--- config.mk ---
export PLATFORM = ihp-sg13g2
export DESIGN_NAME = serial_tx
export DESIGN_NICKNAME = d
export VERILOG_FILES = /design/src/rtl/serial_tx.sv
export SDC_FILE = /design/constraint.sdc
export NUM_CORES = 1
export LEC_CHECK = 0
export ABC_AREA = 0
export BUFFER_PORTS_ARGS = -buffer_cell sg13g2_buf_2
export CAP_MARGIN = 20
export CORE_AREA = 20 20 83 86
export DETAILED_ROUTE_END_ITERATION = 7
export DIE_AREA = 0 0 103 106
export MAX_ROUTING_LAYER = Metal4
export PLACE_DENSITY = 0.6
export SYNTH_ARGS = -nofsm -noshare
export SYNTH_HDL_FRONTEND = slang
export SYNTH_SLANG_ARGS = --single-unit
--- constraint.sdc ---
create_clock -name clk -period 2.5 [get_ports clk]
set_input_delay 0.25 -clock clk [delete_from_list [all_inputs] [get_ports clk]]
set_output_delay 0.25 -clock clk [all_outputs]
set_load 0.01 [all_outputs]
--- src/rtl/serial_tx.sv ---
// serial_tx -- parallel-to-serial frame transmitter.
//
// Accepts one WIDTH-bit word through a valid/ready handshake and shifts it out
// on sdo as a frame:
//   start bit (0), WIDTH data bits LSB first, optional even parity bit, stop bit (1).
// Every bit is held for CLKS_PER_BIT clock cycles.
//
// Optional feature: define the macro PARITY_EN to insert an even-parity bit
// between the last data bit and the stop bit. When it is undefined, no parity
// state or parity logic is built.
//
// Parameters:
//   WIDTH        data bits per frame (1..32)
//   CLKS_PER_BIT clock cycles per serial bit (1..65535)
//
// Ports:
//   clk       rising-edge clock
//   rst       asynchronous active-low reset
//   in_valid  in_data holds a word to send
//   in_data   parallel word, captured on handshake
//   in_ready  block accepts a word this cycle (IDLE only)
//   sdo       serial line, idle high
//   busy      a frame is in progress
//   done      one-cycle pulse in the IDLE cycle after the stop bit
//   fsm_state current FSM state encoding, for observation
//
// Handshake: a word transfers on a rising clk edge where in_valid and in_ready
// are both 1. in_ready does not depend on in_valid. The producer holds
// in_data stable while in_valid is high and in_ready is low. Inputs are
// ignored whenever in_ready is 0.
module serial_tx #(
    parameter int WIDTH        = 8,
    parameter int CLKS_PER_BIT = 4
) (
    input  logic             clk,
    input  logic             rst,
    input  logic             in_valid,
    input  logic [WIDTH-1:0] in_data,
    output logic             in_ready,
    output logic             sdo,
    output logic             busy,
    output logic             done,
    output logic [2:0]       fsm_state
);

    // Counters are sized for the largest count they must reach. A width of
    // at least one bit keeps CLKS_PER_BIT=1 and WIDTH=1 legal.
    localparam int CNT_W = (CLKS_PER_BIT > 1) ? $clog2(CLKS_PER_BIT) : 1;
    localparam int BIT_W = (WIDTH > 1) ? $clog2(WIDTH) : 1;
    localparam logic [CNT_W-1:0] CNT_LAST = CNT_W'(CLKS_PER_BIT - 1);
    localparam logic [BIT_W-1:0] BIT_LAST = BIT_W'(WIDTH - 1);

    typedef enum logic [2:0] {
        S_IDLE   = 3'd0,
        S_START  = 3'd1,
        S_DATA   = 3'd2,
`ifdef PARITY_EN
        S_PARITY = 3'd3,
`endif
        S_STOP   = 3'd4
    } state_t;

    state_t           state;
    state_t           state_next;
    logic [CNT_W-1:0] cnt;
    logic [BIT_W-1:0] bit_idx;
    logic [WIDTH-1:0] shift_q;
    logic             armed;
    logic             done_q;
    logic             bit_end;
    logic             handshake;
`ifdef PARITY_EN
    logic             par_q;
`endif

    assign bit_end   = (cnt == CNT_LAST);
    assign handshake = in_valid && in_ready;

    // State register.
    always_ff @(posedge clk or negedge rst) begin
        if (!rst) state <= S_IDLE;
        else      state <= state_next;
    end

    // Next-state logic.
    always_comb begin
        state_next = state;
        case (state)
            S_IDLE:  if (handshake) state_next = S_START;
            S_START: if (bit_end)   state_next = S_DATA;
            S_DATA: begin
                if (bit_end && (bit_idx == BIT_LAST)) begin
`ifdef PARITY_EN
                    state_next = S_PARITY;
`else
                    state_next = S_STOP;
`endif
                end
            end
`ifdef PARITY_EN
            S_PARITY: if (bit_end) state_next = S_STOP;
`endif
            S_STOP:  if (bit_end)   state_next = S_IDLE;
            default:                state_next = S_IDLE;
        endcase
    end

    // Outputs. sdo comes straight from the state, so an asynchronous reset
    // returns the line to idle-high without waiting for a clock edge.
    always_comb begin
        sdo = 1'b1;
        case (state)
            S_START:  sdo = 1'b0;
            S_DATA:   sdo = shift_q[0];
`ifdef PARITY_EN
            S_PARITY: sdo = par_q;
`endif
            default:  sdo = 1'b1;
        endcase
        busy      = (state != S_IDLE);
        in_ready  = (state == S_IDLE) && armed;
        done      = done_q;
        fsm_state = state;
    end

    // Datapath: bit-period counter, data bit index, shift register, done flag.
    // armed stays low during reset. It holds in_ready low until the first
    // rising edge after rst is released.
    always_ff @(posedge clk or negedge rst) begin
        if (!rst) begin
            cnt     <= '0;
            bit_idx <= '0;
            shift_q <= '0;
            armed   <= 1'b0;
            done_q  <= 1'b0;
`ifdef PARITY_EN
            par_q   <= 1'b0;
`endif
        end else begin
            armed  <= 1'b1;
            done_q <= (state == S_STOP) && bit_end;
            if (state == S_IDLE) begin
                if (handshake) begin
                    shift_q <= in_data;
                    cnt     <= '0;
                    bit_idx <= '0;
`ifdef PARITY_EN
                    par_q   <= ^in_data;
`endif
                end
            end else begin
                if (bit_end) cnt <= '0;
                else         cnt <= cnt + 1'b1;
                if ((state == S_DATA) && bit_end) begin
                    shift_q <= shift_q >> 1;
                    if (bit_idx == BIT_LAST) bit_idx <= '0;
                    else                     bit_idx <= bit_idx + 1'b1;
                end
            end
        end
    end

endmodule
==> reports/qor.csv, run 1 <==
stage;metric;value;unit
floorplanning;Die Y;106;um
synthesis;cells after synthesis;85;
critical_path;FF-to-FF End;shift_q[1];
clock_tree;CTS Hold Bufs;0;
sta;Final period util;47.0;%
global_route;vias in the first global route;731;
cells_and_area;fin nets;123;
drt;ANT nets after route;0;
critical_path;CP Capture Type;output port;
cells_and_area;Inserted Diodes;0;
power;Peak VDD IR;0.00238;V
critical_path;crit path launch;fsm_state[0];
drt;Iter 0 DRT Violations;24;
place;port bufs;17;
sta;setup TNS;0;ps
floorplanning;Initial Utilization;40.8;%
hold_path;hold path depth;3;
critical_path;slowest CP cell;dfrbpq_1;
drt;Via Count;647;
cells_and_area;area grow syn2layout;14.9;%
drt;Pre-Repair DR Iteration Count;3;
power;Comb power frac;23.0;%
critical_path;R2R Path Start;fsm_state[1];
global_route;initial antenna violation count;0;
floorplanning;Core Footprint;3770;sq um
synthesis;dominant synthesized flop cell;dfrbpq_1;
critical_path;CP peak stage delay;230;ps
synthesis;Mapped Avg Cell Area;18.1;sq um
global_route;GRT Util Overall;5.41;%
critical_path;Crit path max-delay family;flip-flops;
sta;# setup viols final;0;
global_route;total gr overflow;0;
synthesis;mapped cell area;1540;sq um
run_status;status;finished, final reports clean;
critical_path;Worst R2R Path Depth;6;
clock_tree;PostCTS Resize Cnt;0;
sta;actual slew at the worst max-slew pin;231;ps
sta;Pins Over Slew Limit;0;
floorplanning;IO Pins;18;
critical_path;WP data arrival;920;ps
place;RePlAce Congestion;0.605;
drt;final wirelength;2.69;mm
place;Post-DP HPWL;1.98;mm
floorplanning;Die Width;103;um
sta;pins over their fanout limit;0;
power;Internal;0.652;mW
hold_path;Hold/Removal Path Class;primary input to register;
critical_path;CP Cell Sequence;buf_1 > nor2b_1 > nand2_1 > a21o_1 > buf_2;
synthesis;post-synth cell types;25;
hold_path;hold_sp;in_data[5];
drt;wire length per cell;24.0;um
cells_and_area;commonest non-fill, non-tap cell in the layout;buf_2;
drt;Via density;5.78;
clock_tree;CTS clock-pin slew for the worst setup and hold paths;60;ps
sta;RSZ-0062 raised after global routing;false;
clock_tree;CTS max path bufs;2;
global_route;first-pass GRT wire length;4.50;mm
global_route;largest net degree at the start of global routing;9;
clock_tree;htree depth;2;
clock_tree;CTS sink cnt;18;
drt;Residual DRC;0;
cells_and_area;post-layout util;46.8;%
power;Sw Share;24.2;%
power;Pwr Density;486;nW/um^2
sta;Tmin final;1170;ps
cells_and_area;most frequent cells in the layout;22 x buf_2, 18 x dfrbpq_1, 12 x inv_1, 11 x nor2_1, 7 x a221oi_1;
clock_tree;Root Driver;buf_2;
clock_tree;CTS tree;built;
floorplanning;die area;10900;sq um
synthesis;syn nets;96;
power;Sequential Power Share;64.6;%
clock_tree;CTS Buf Count;5;
synthesis;Seq cells post-synth;18;
clock_tree;Setup Fix Bufs, Post-CTS;0;
sta;Worst slew margin;90.8;%
clock_tree;Clock Latency Late Sink;190;ps
sta;Hold Fails Final Rpt;0;
cells_and_area;share of cells above drive strength 1;25.0;%
power;Sw Pwr;0.208;mW
critical_path;Max FO, Critical Path;6;
run;max cap viols;0;
critical_path;flop2flop setup slack;1400;ps
hold_path;Hold EP;shift_q[5];
critical_path;Req. time, crit path;2250;ps
critical_path;CP Class;register to output port;
power;clock power share;12.4;%
sta;Peak Freq;852;MHz
synthesis;Seq/Total Area, Yosys;57.3;%
synthesis;Warnings, synthesis;1;
sta;Worst Skew;7.39;ps
critical_path;CP Buf/Inv Count;2;
floorplanning;# rows;16;
power;Leakage;130;nW
floorplanning;Tapcells;0;
critical_path;crit start category;register;
## layer usage
metal | routed length, um | global-route usage, % | vias up
Metal5 | 0 | - | -
Metal2 | 1470 | 9.56 | 293
Metal3 | 1210 | 6.32 | 2
Metal4 | 10 | 0 | 0
Metal1 | - | - | 352
## stage by stage
stage,worst slack [ps],cells,hold WS [ps],cell area [sq um],power [mW]
final,1330,112,241,1770,0.859
after CTS,1320,112,232,1770,0.868
after detailed placement,1410,105,294,1710,0.761
after global routing,1220,112,222,1770,0.911
after global placement,1410,105,287,1710,0.755
after floorplan,1590,85,276,1540,0.687
## flip-flops by register name, summed over array words and instances (netlist names)
name,count
shift_q,8
bit_idx,3
fsm_state,3
cnt,2
armed,1
done,1
## cells by family (layout without fill, tap and decap cells)
group / Yosys count / in the layout / synth area share [%]
compound gates: 14 / 14 / 11.2
xor+xnor: 1 / 1 / 0.943
buf+inv: 13 / 40 / 5.19
flops: 18 / 18 / 57.3
mux: 4 / 4 / 4.72
other cells: 1 / 1 / 0.472
simple gates: 34 / 34 / 20.2
## power groups by stage
stage               registers (mW)  clock network (mW)  logic (mW)
floorplan                    0.558                   0       0.130
global placement             0.559                   0       0.197
finish                       0.555               0.107       0.198
global route                 0.560               0.126       0.224
detailed placement           0.562                   0       0.199
CTS                          0.555               0.111       0.202
## layout make-up
type	instances	area (sq um)
Clock inverter	2	10.9
Fill cell	241	2010
Timing Repair Buffer	22	191
Inverter	11	61.7
Clock buffer	5	45.4
Sequential cell	18	882
Multi-Input combinational cell	53	570
Tie cell	1	7.26
## Yosys cell counts, types with 2 or more instances
cell type / number / area (sq um)
nor2_2: 2 / 21.8
buf_2: 2 / 18.1
or2_1: 2 / 18.1
inv_1: 10 / 54.4
and2_1: 4 / 36.3
a221oi_1: 7 / 102
a21oi_1: 3 / 27.2
nand2b_1: 2 / 18.1
a21o_1: 2 / 25.4
nor2b_1: 2 / 18.1
o21ai_1: 2 / 18.1
dfrbpq_1: 18 / 882
nor2_1: 11 / 79.8
mux2_1: 4 / 72.6
nor3_2: 2 / 32.7
nand2_1: 3 / 21.8
## worst min-delay path, stage by stage
cell      delay (ps)
buf_2             60
nor2_1            60
a221oi_1          40
## how the worst max path moves through the flow
stage | end | slack (ps) | cells after the start
floorplan | shift_q[0] | 1590 | 5
global placement | shift_q[4] | 1410 | 6
detailed placement | shift_q[4] | 1410 | 6
CTS | sdo | 1320 | 5
global route | sdo | 1220 | 5
finish | sdo | 1330 | 5
(Power assumes the default switching activity.)
==> inputs of run 2 (changes only) <==
Settings changed: ABC_AREA 0 to 1, PLACE_DENSITY 0.6 to 0.63.
Clock period 2.5 ns to 1.1 ns, I/O delays scaled along.
==> reports/qor.csv, run 2 <==
stage;metric;value;unit;change
run_status;status;finished, final reports clean;;
sta;Hold Fails Final Rpt;0;;unchanged
global_route;first-pass GRT wire length;4.64;mm;+3.0%
drt;Residual DRC;0;;unchanged
run;max cap viols;0;;unchanged
floorplanning;# rows;16;;unchanged
drt;Pre-Repair DR Iteration Count;4;;+1
clock_tree;htree depth;2;;unchanged
sta;actual slew at the worst max-slew pin;231;ps;+0.159 ps
clock_tree;Clock Latency Late Sink;190;ps;about the same
global_route;vias in the first global route;796;;+8.9%
place;port bufs;17;;unchanged
drt;Via density;5.62;;-2.8%
place;placed cell areas;1820;sq um;+6.5%
drt;Metal2 WL;1.60;mm;+8.7%
drt;Metal4 Wirelength;38;um;+280%
drt;ANT nets after route;0;;unchanged
synthesis;Seq/Total Area, Yosys;53.8;%;-3.6 points
synthesis;post-synthesis compound-gate area fraction;13.1;%;+1.9 points
power;Leakage;125;nW;-4.0%
floorplanning;die area;10900;sq um;unchanged
sta;Peak Freq;991;MHz;
place;Post-DP HPWL;2.20;mm;+11%
sta;Worst Skew;6.35;ps;-1.05 ps
synthesis;Mapped Avg Cell Area;15.9;sq um;-12%
synthesis;largest family of logic cells by synthesized area;simple AND/OR/NAND/NOR gates;;
drt;Via Count;747;;+15%
sta;setup TNS;0;ps;unchanged
global_route;GRT Util Overall;5.59;%;+0.18 points
synthesis;Post-synth top cells;18 x dfrbpq_1, 14 x nand2_1, 12 x a21oi_1;;
synthesis;post-synthesis mux area share;0;%;-4.7 points
synthesis;post-synth cell types;21;;-16%
clock_tree;PostCTS Resize Cnt;0;;unchanged
clock_tree;Setup Fix Bufs, Post-CTS;0;;unchanged
sta;Pins Over Slew Limit;0;;unchanged
floorplanning;IO Pins;18;;unchanged
critical_path;CP Class;register to output port;;
clock_tree;CTS tree;built;;
sta;RSZ-0062 raised after global routing;true;;
power;Peak VDD IR;0.00661;V;+180%
critical_path;WP data arrival;900;ps;-20 ps
cells_and_area;most frequent cells in the layout;25 x buf_2, 17 x dfrbpq_1, 14 x nand2_1, 12 x a21oi_1;;
place;dpl cells;126;;+20%
critical_path;Req. time, crit path;990;ps;-1260 ps
sta;hold_ws;102;ps;-138 ps
clock_tree;CTS max path bufs;2;;unchanged
critical_path;Max FO, Critical Path;8;;+2
cells_and_area;max reg flops;8;;unchanged
synthesis;leading area contributor after synthesis;dfrbpq_1;;
place;RePlAce Congestion;0.601;;-0.76%
synthesis;Seq cells post-synth;18;;unchanged
synthesis;syn nets;114;;+19%
global_route;initial antenna violation count;0;;unchanged
clock_tree;Root Driver;buf_2;;
hold_path;Hold/Removal Path Class;primary input to register;;
synthesis;Warnings, synthesis;1;;unchanged
synthesis;mapped cell area;1640;sq um;+6.6%
cells_and_area;Top reg by flops;shift_q;;
sta;Final period util;91.7;%;
drt;Iter 0 DRT Violations;31;;+29%
sta;Tmin final;1010;ps;
drt;DR WL Metal3;1.17;mm;-3.0%
synthesis;most frequent cell after synthesis;dfrbpq_1;;
critical_path;CP Capture Type;output port;;
sta;Worst slew margin;90.8;%;about the same
clock_tree;CTS sink cnt;18;;unchanged
floorplanning;Die Y;106;um;unchanged
floorplanning;Tapcells;0;;unchanged
synthesis;simple logic cell fraction of the synthesized area;27.4;%;+7.3 points
clock_tree;CTS Hold Bufs;0;;unchanged
cells_and_area;fin cells;133;;+19%
cells_and_area;post-layout util;49.9;%;+3.1 points
cells_and_area;Final Cell Area;1880;sq um;+6.6%
global_route;largest net degree at the start of global routing;9;;unchanged
synthesis;top cell type's share of synthesized area;53.8;%;-3.6 points
clock_tree;CTS clock-pin slew for the worst setup and hold paths;50;ps;about the same
drt;wire length per cell;21.1;um;-12%
synthesis;dominant synthesized flop cell;dfrbpq_1;;
cells_and_area;commonest non-fill, non-tap cell in the layout;buf_2;;
power;Pwr Density;1200;nW/um^2;+150%
synthesis;post-synthesis xor/xnor area fraction;0;%;-0.94 points
floorplanning;Initial Utilization;43.5;%;+2.7 points
cells_and_area;share of cells above drive strength 1;28.6;%;+3.6 points
cells_and_area;fin nets;144;;+17%
cells_and_area;Inserted Diodes;0;;unchanged
critical_path;crit start category;register;;
floorplanning;Die Width;103;um;unchanged
synthesis;cells after synthesis;103;;+21%
synthesis;top post-synthesis cells by area;dfrbpq_1 54%, a21oi_1 6.6%, nand2_1 6.2%, o21ai_1 5.5%, nand2b_1 4.4%;;
sta;pins over their fanout limit;0;;unchanged
cells_and_area;area grow syn2layout;14.8;%;about the same
sta;# setup viols final;0;;unchanged
drt;final wirelength;2.81;mm;+4.5%
global_route;total gr overflow;0;;unchanged
floorplanning;Core Footprint;3770;sq um;unchanged
clock_tree;CTS Buf Count;5;;unchanged
run 2: changes by cell type after synthesis, moves of 4 or more:
cell / previous run / this run
nand2_1: 3 / 14
and2_1: 4 / 0
nand3_1: 1 / 5
mux2_1: 4 / 0
a21oi_1: 3 / 12
nand2b_1: 2 / 8
a221oi_1: 7 / 0
o21ai_1: 2 / 10
run 2: report_power, final:
group          switching (mW)  total, mW  internal [mW]
clock network           0.146      0.242         0.0958
registers               0.100       1.30           1.20
logic                   0.419      0.718          0.299
run 2: logic make-up after synthesis:
family                 Yosys count
AO/OA/AOI/OAI                   23
other                            1
AND/OR/NAND/NOR                 50
buffers and inverters           11
flip-flops                      18
run 2: worst paths after layout:
kind | start | endpoint | slack, ps | cells past startpoint
max | fsm_state[0] | busy | 90 | 4
min reg2reg | bit_idx[1] | bit_idx[1] | 300 | 2
max in group asynchronous | rst | cnt[0] | 700 | 2
min in group asynchronous | rst | shift_q[5] | 110 | 1
min | in_data[7] | shift_q[7] | 100 | 3
max reg2reg | fsm_state[0] | shift_q[1] | 100 | 6
run 2: layout make-up:
cell class	count	area [sq um]
tie	1	7.26
fill	238	1890
inverter	9	54.4
multi-input combinational	73	664
clock inverter	2	10.9
sequential	18	884
timing repair buffer	25	218
clock buffer	5	45.4
run 2: routing by layer:
layer   share of wire, %  track usage [%]  up-vias
Metal5                 0                -        -
Metal2                57             10.4      331
Metal3                42             6.12        9
Metal1                 -                -      407
Metal4               1.4                0        0
run 2: worst max-delay path: stages (launching register included):
cell and delay, ps:
dfrbpq_1 240, nor2_2 100, nand2_2 130, buf_2 140, buf_2 100
run 2: through the flow:
step                      setup WS (ps)  power, mW
after floorplan                     198       1.80
after global placement              160       2.00
after detailed placement            125       2.02
after CTS                          35.4       2.26
after global routing              -23.0       2.41
final                              91.3       2.26
==> inputs of run 3 (changes only) <==
Settings changed: CTS_BUF_LIST set to sg13g2_buf_4 sg13g2_buf_8.
==> reports/qor.csv, run 3 (synthesis gave the netlist of run 2 again) <==
stage;metric;value;unit;change
run_status;status;finished, final reports clean;;
drt;wire length per cell;21.0;um;-0.68%
drt;ANT nets after route;0;;unchanged
sta;Final period util;90.0;%;-1.7 points
cells_and_area;sequential cell area;882;sq um;-0.21%
critical_path;R2R Path Start;fsm_state[0];;
cells_and_area;fillers;230;;-3.4%
floorplanning;Die Width;103;um;unchanged
power;Leakage;125;nW;about the same
global_route;GRT Util Overall;5.60;%;+0.014 points
critical_path;Max FO, Critical Path;8;;unchanged
drt;Iter 0 DRT Violations;25;;-19%
clock_tree;CTS sink cnt;18;;unchanged
clock_tree;Setup Fix Bufs, Post-CTS;0;;unchanged
sta;Pins Over Slew Limit;0;;unchanged
critical_path;flop2flop setup slack;110;ps;about the same
critical_path;Worst R2R Path Depth;6;;unchanged
clock_tree;CTS Buf Count;5;;unchanged
hold_path;Hold/Removal Path Class;primary input to register;;
clock_tree;CTS clock-pin slew for the worst setup and hold paths;40;ps;about the same
power;Comb power frac;31.0;%;-0.8 points
floorplanning;Tapcells;0;;unchanged
sta;actual slew at the worst max-slew pin;229;ps;-2.20 ps
hold_path;hold_sp;in_data[7];;
run;max cap viols;0;;unchanged
hold_path;Hold EP;shift_q[7];;
critical_path;WP data arrival;1050;ps;+150 ps
sta;Tmin final;990;ps;-18.7 ps
clock_tree;htree depth;2;;unchanged
floorplanning;IO Pins;18;;unchanged
sta;Peak Freq;1010;MHz;+1.9%
cells_and_area;commonest non-fill, non-tap cell in the layout;buf_2;;
critical_path;crit start category;register;;
drt;Residual DRC;0;;unchanged
power;Peak VDD IR;0.0135;V;+100%
clock_tree;CTS tree;built;;
cells_and_area;area grow syn2layout;16.7;%;
critical_path;Req. time, crit path;1160;ps;+170 ps
cells_and_area;area of the multi-input gates;664;sq um;unchanged
power;Internal;1.68;mW;+5.6%
global_route;largest net degree at the start of global routing;9;;unchanged
global_route;vias in the first global route;792;;-0.50%
cells_and_area;max reg flops;8;;unchanged
critical_path;FF-to-FF End;shift_q[1];;
global_route;initial antenna violation count;0;;unchanged
drt;max layer used;Metal4;;
sta;pins over their fanout limit;0;;unchanged
power;Pwr Density;1230;nW/um^2;+2.5%
floorplanning;Die Y;106;um;unchanged
critical_path;CP Class;register to register;;
drt;final wirelength;2.79;mm;-0.68%
clock_tree;Clock Latency Late Sink;190;ps;about the same
drt;Metal2 WL;1.57;mm;-1.8%
drt;DR WL Metal3;1.18;mm;+0.43%
sta;setup TNS;0;ps;unchanged
floorplanning;die area;10900;sq um;unchanged
drt;Via density;5.63;;+0.27%
sta;Worst Skew;3.83;ps;-2.52 ps
drt;Pre-Repair DR Iteration Count;4;;unchanged
power;Sequential Power Share;55.2;%;-2.3 points
cells_and_area;Top reg by flops;shift_q;;
place;Post-DP HPWL;2.20;mm;unchanged
sta;# setup viols final;0;;unchanged
place;RePlAce Congestion;0.601;;unchanged
cells_and_area;Inserted Diodes;0;;unchanged
cells_and_area;share of cells above drive strength 1;27.8;%;-0.75 points
sta;Hold Fails Final Rpt;0;;unchanged
sta;setup ws final;110;ps;+18.7 ps
power;clock power share;13.8;%;+3.1 points
critical_path;CP Capture Type;register;;
place;port bufs;17;;unchanged
sta;RSZ-0062 raised after global routing;false;;
drt;Via Count;749;;+0.27%
place;worst slack, placed;125;ps;unchanged
cells_and_area;most frequent cells in the layout;19 x buf_2, 18 x dfrbpq_1, 14 x nand2_1, 12 x a21oi_1;;
sta;hold_ws;111;ps;+8.48 ps
global_route;total gr overflow;0;;unchanged
cells_and_area;fin nets;144;;unchanged
clock_tree;Root Driver;buf_4;;
floorplanning;Initial Utilization;43.5;%;unchanged
floorplanning;# rows;16;;unchanged
clock_tree;CTS max path bufs;2;;unchanged
global_route;first-pass GRT wire length;4.64;mm;unchanged
sta;Worst slew margin;90.9;%;about the same
hold_path;hold path depth;3;;unchanged
power;Sw Share;28.5;%;-0.96 points
drt;Metal4 Wirelength;43;um;+13%
power;Sw Pwr;0.671;mW;+0.77%
floorplanning;Core Footprint;3770;sq um;unchanged
-- run 3: changes by cell type in the layout (fill, tap and decap cells not counted) --
cell,change
buf_2,-6
buf_4,+6
dfrbpq_1,+1
dfrbpq_2,-1
-- run 3: metal layers --
layer / vias to the layer above / track usage [%]
Metal4: 0 / 0
Metal2: 328 / 10.5
Metal5: - / -
Metal3: 11 / 6.12
Metal1: 410 / -
-- run 3: power by group through the flow --
stage / logic (mW) / clock network [mW] / registers, mW
finish: 0.730 / 0.324 / 1.30
global route: 0.831 / 0.359 / 1.32
CTS: 0.719 / 0.331 / 1.30
detailed placement: 0.712 / 0 / 1.31
global placement: 0.692 / 0 / 1.30
floorplan: 0.507 / 0 / 1.29
-- run 3: worst max-delay path by stage --
stage                 start    endpoint  slack, ps  cells past startpoint
2_1_floorplan  fsm_state[1]  shift_q[6]        200                      7
3_3_place_gp   fsm_state[0]  shift_q[3]        160                      5
3_5_place_dp   fsm_state[0]  shift_q[3]        130                      5
4_1_cts        fsm_state[0]        busy         40                      4
5_1_grt        fsm_state[0]  shift_q[1]         10                      6
6_report       fsm_state[0]  shift_q[1]        110                      6
-- run 3: timing repair --
action                     CTS  global route
hold buffers                 0             0
resized for setup            0             3
setup endpoints to repair    0             2
-- run 3: metrics by stage --
| stage | utilization, % | instances | cell area (sq um) | power, mW |
|---|---|---|---|---|
| floorplan | - | 103 | 1640 | 1.80 |
| global placement | 48.3 | 126 | 1820 | 2.00 |
| detailed placement | 48.3 | 126 | 1820 | 2.02 |
| CTS | 50.5 | 133 | 1910 | 2.35 |
| global route | 50.7 | 133 | 1910 | 2.51 |
| finish | 50.7 | 133 | 1910 | 2.35 |
-- run 3: layout make-up --
cell class                      instances  area share (%)
Sequential cell                        18            46.1
Multi-Input combinational cell         73            34.7
Timing Repair Buffer                   25            11.7
Clock buffer                            5            3.79
Inverter                                9            2.84
Clock inverter                          2           0.569
Tie cell                                1           0.379
-- run 3: worst max-delay path, stage by stage, from the launching register on --
cell      delay, ps
dfrbpq_1        240
nor3_2          160
nand2b_1        110
nand2_2          70
buf_1           150
nor2_1           60
a21oi_1          70
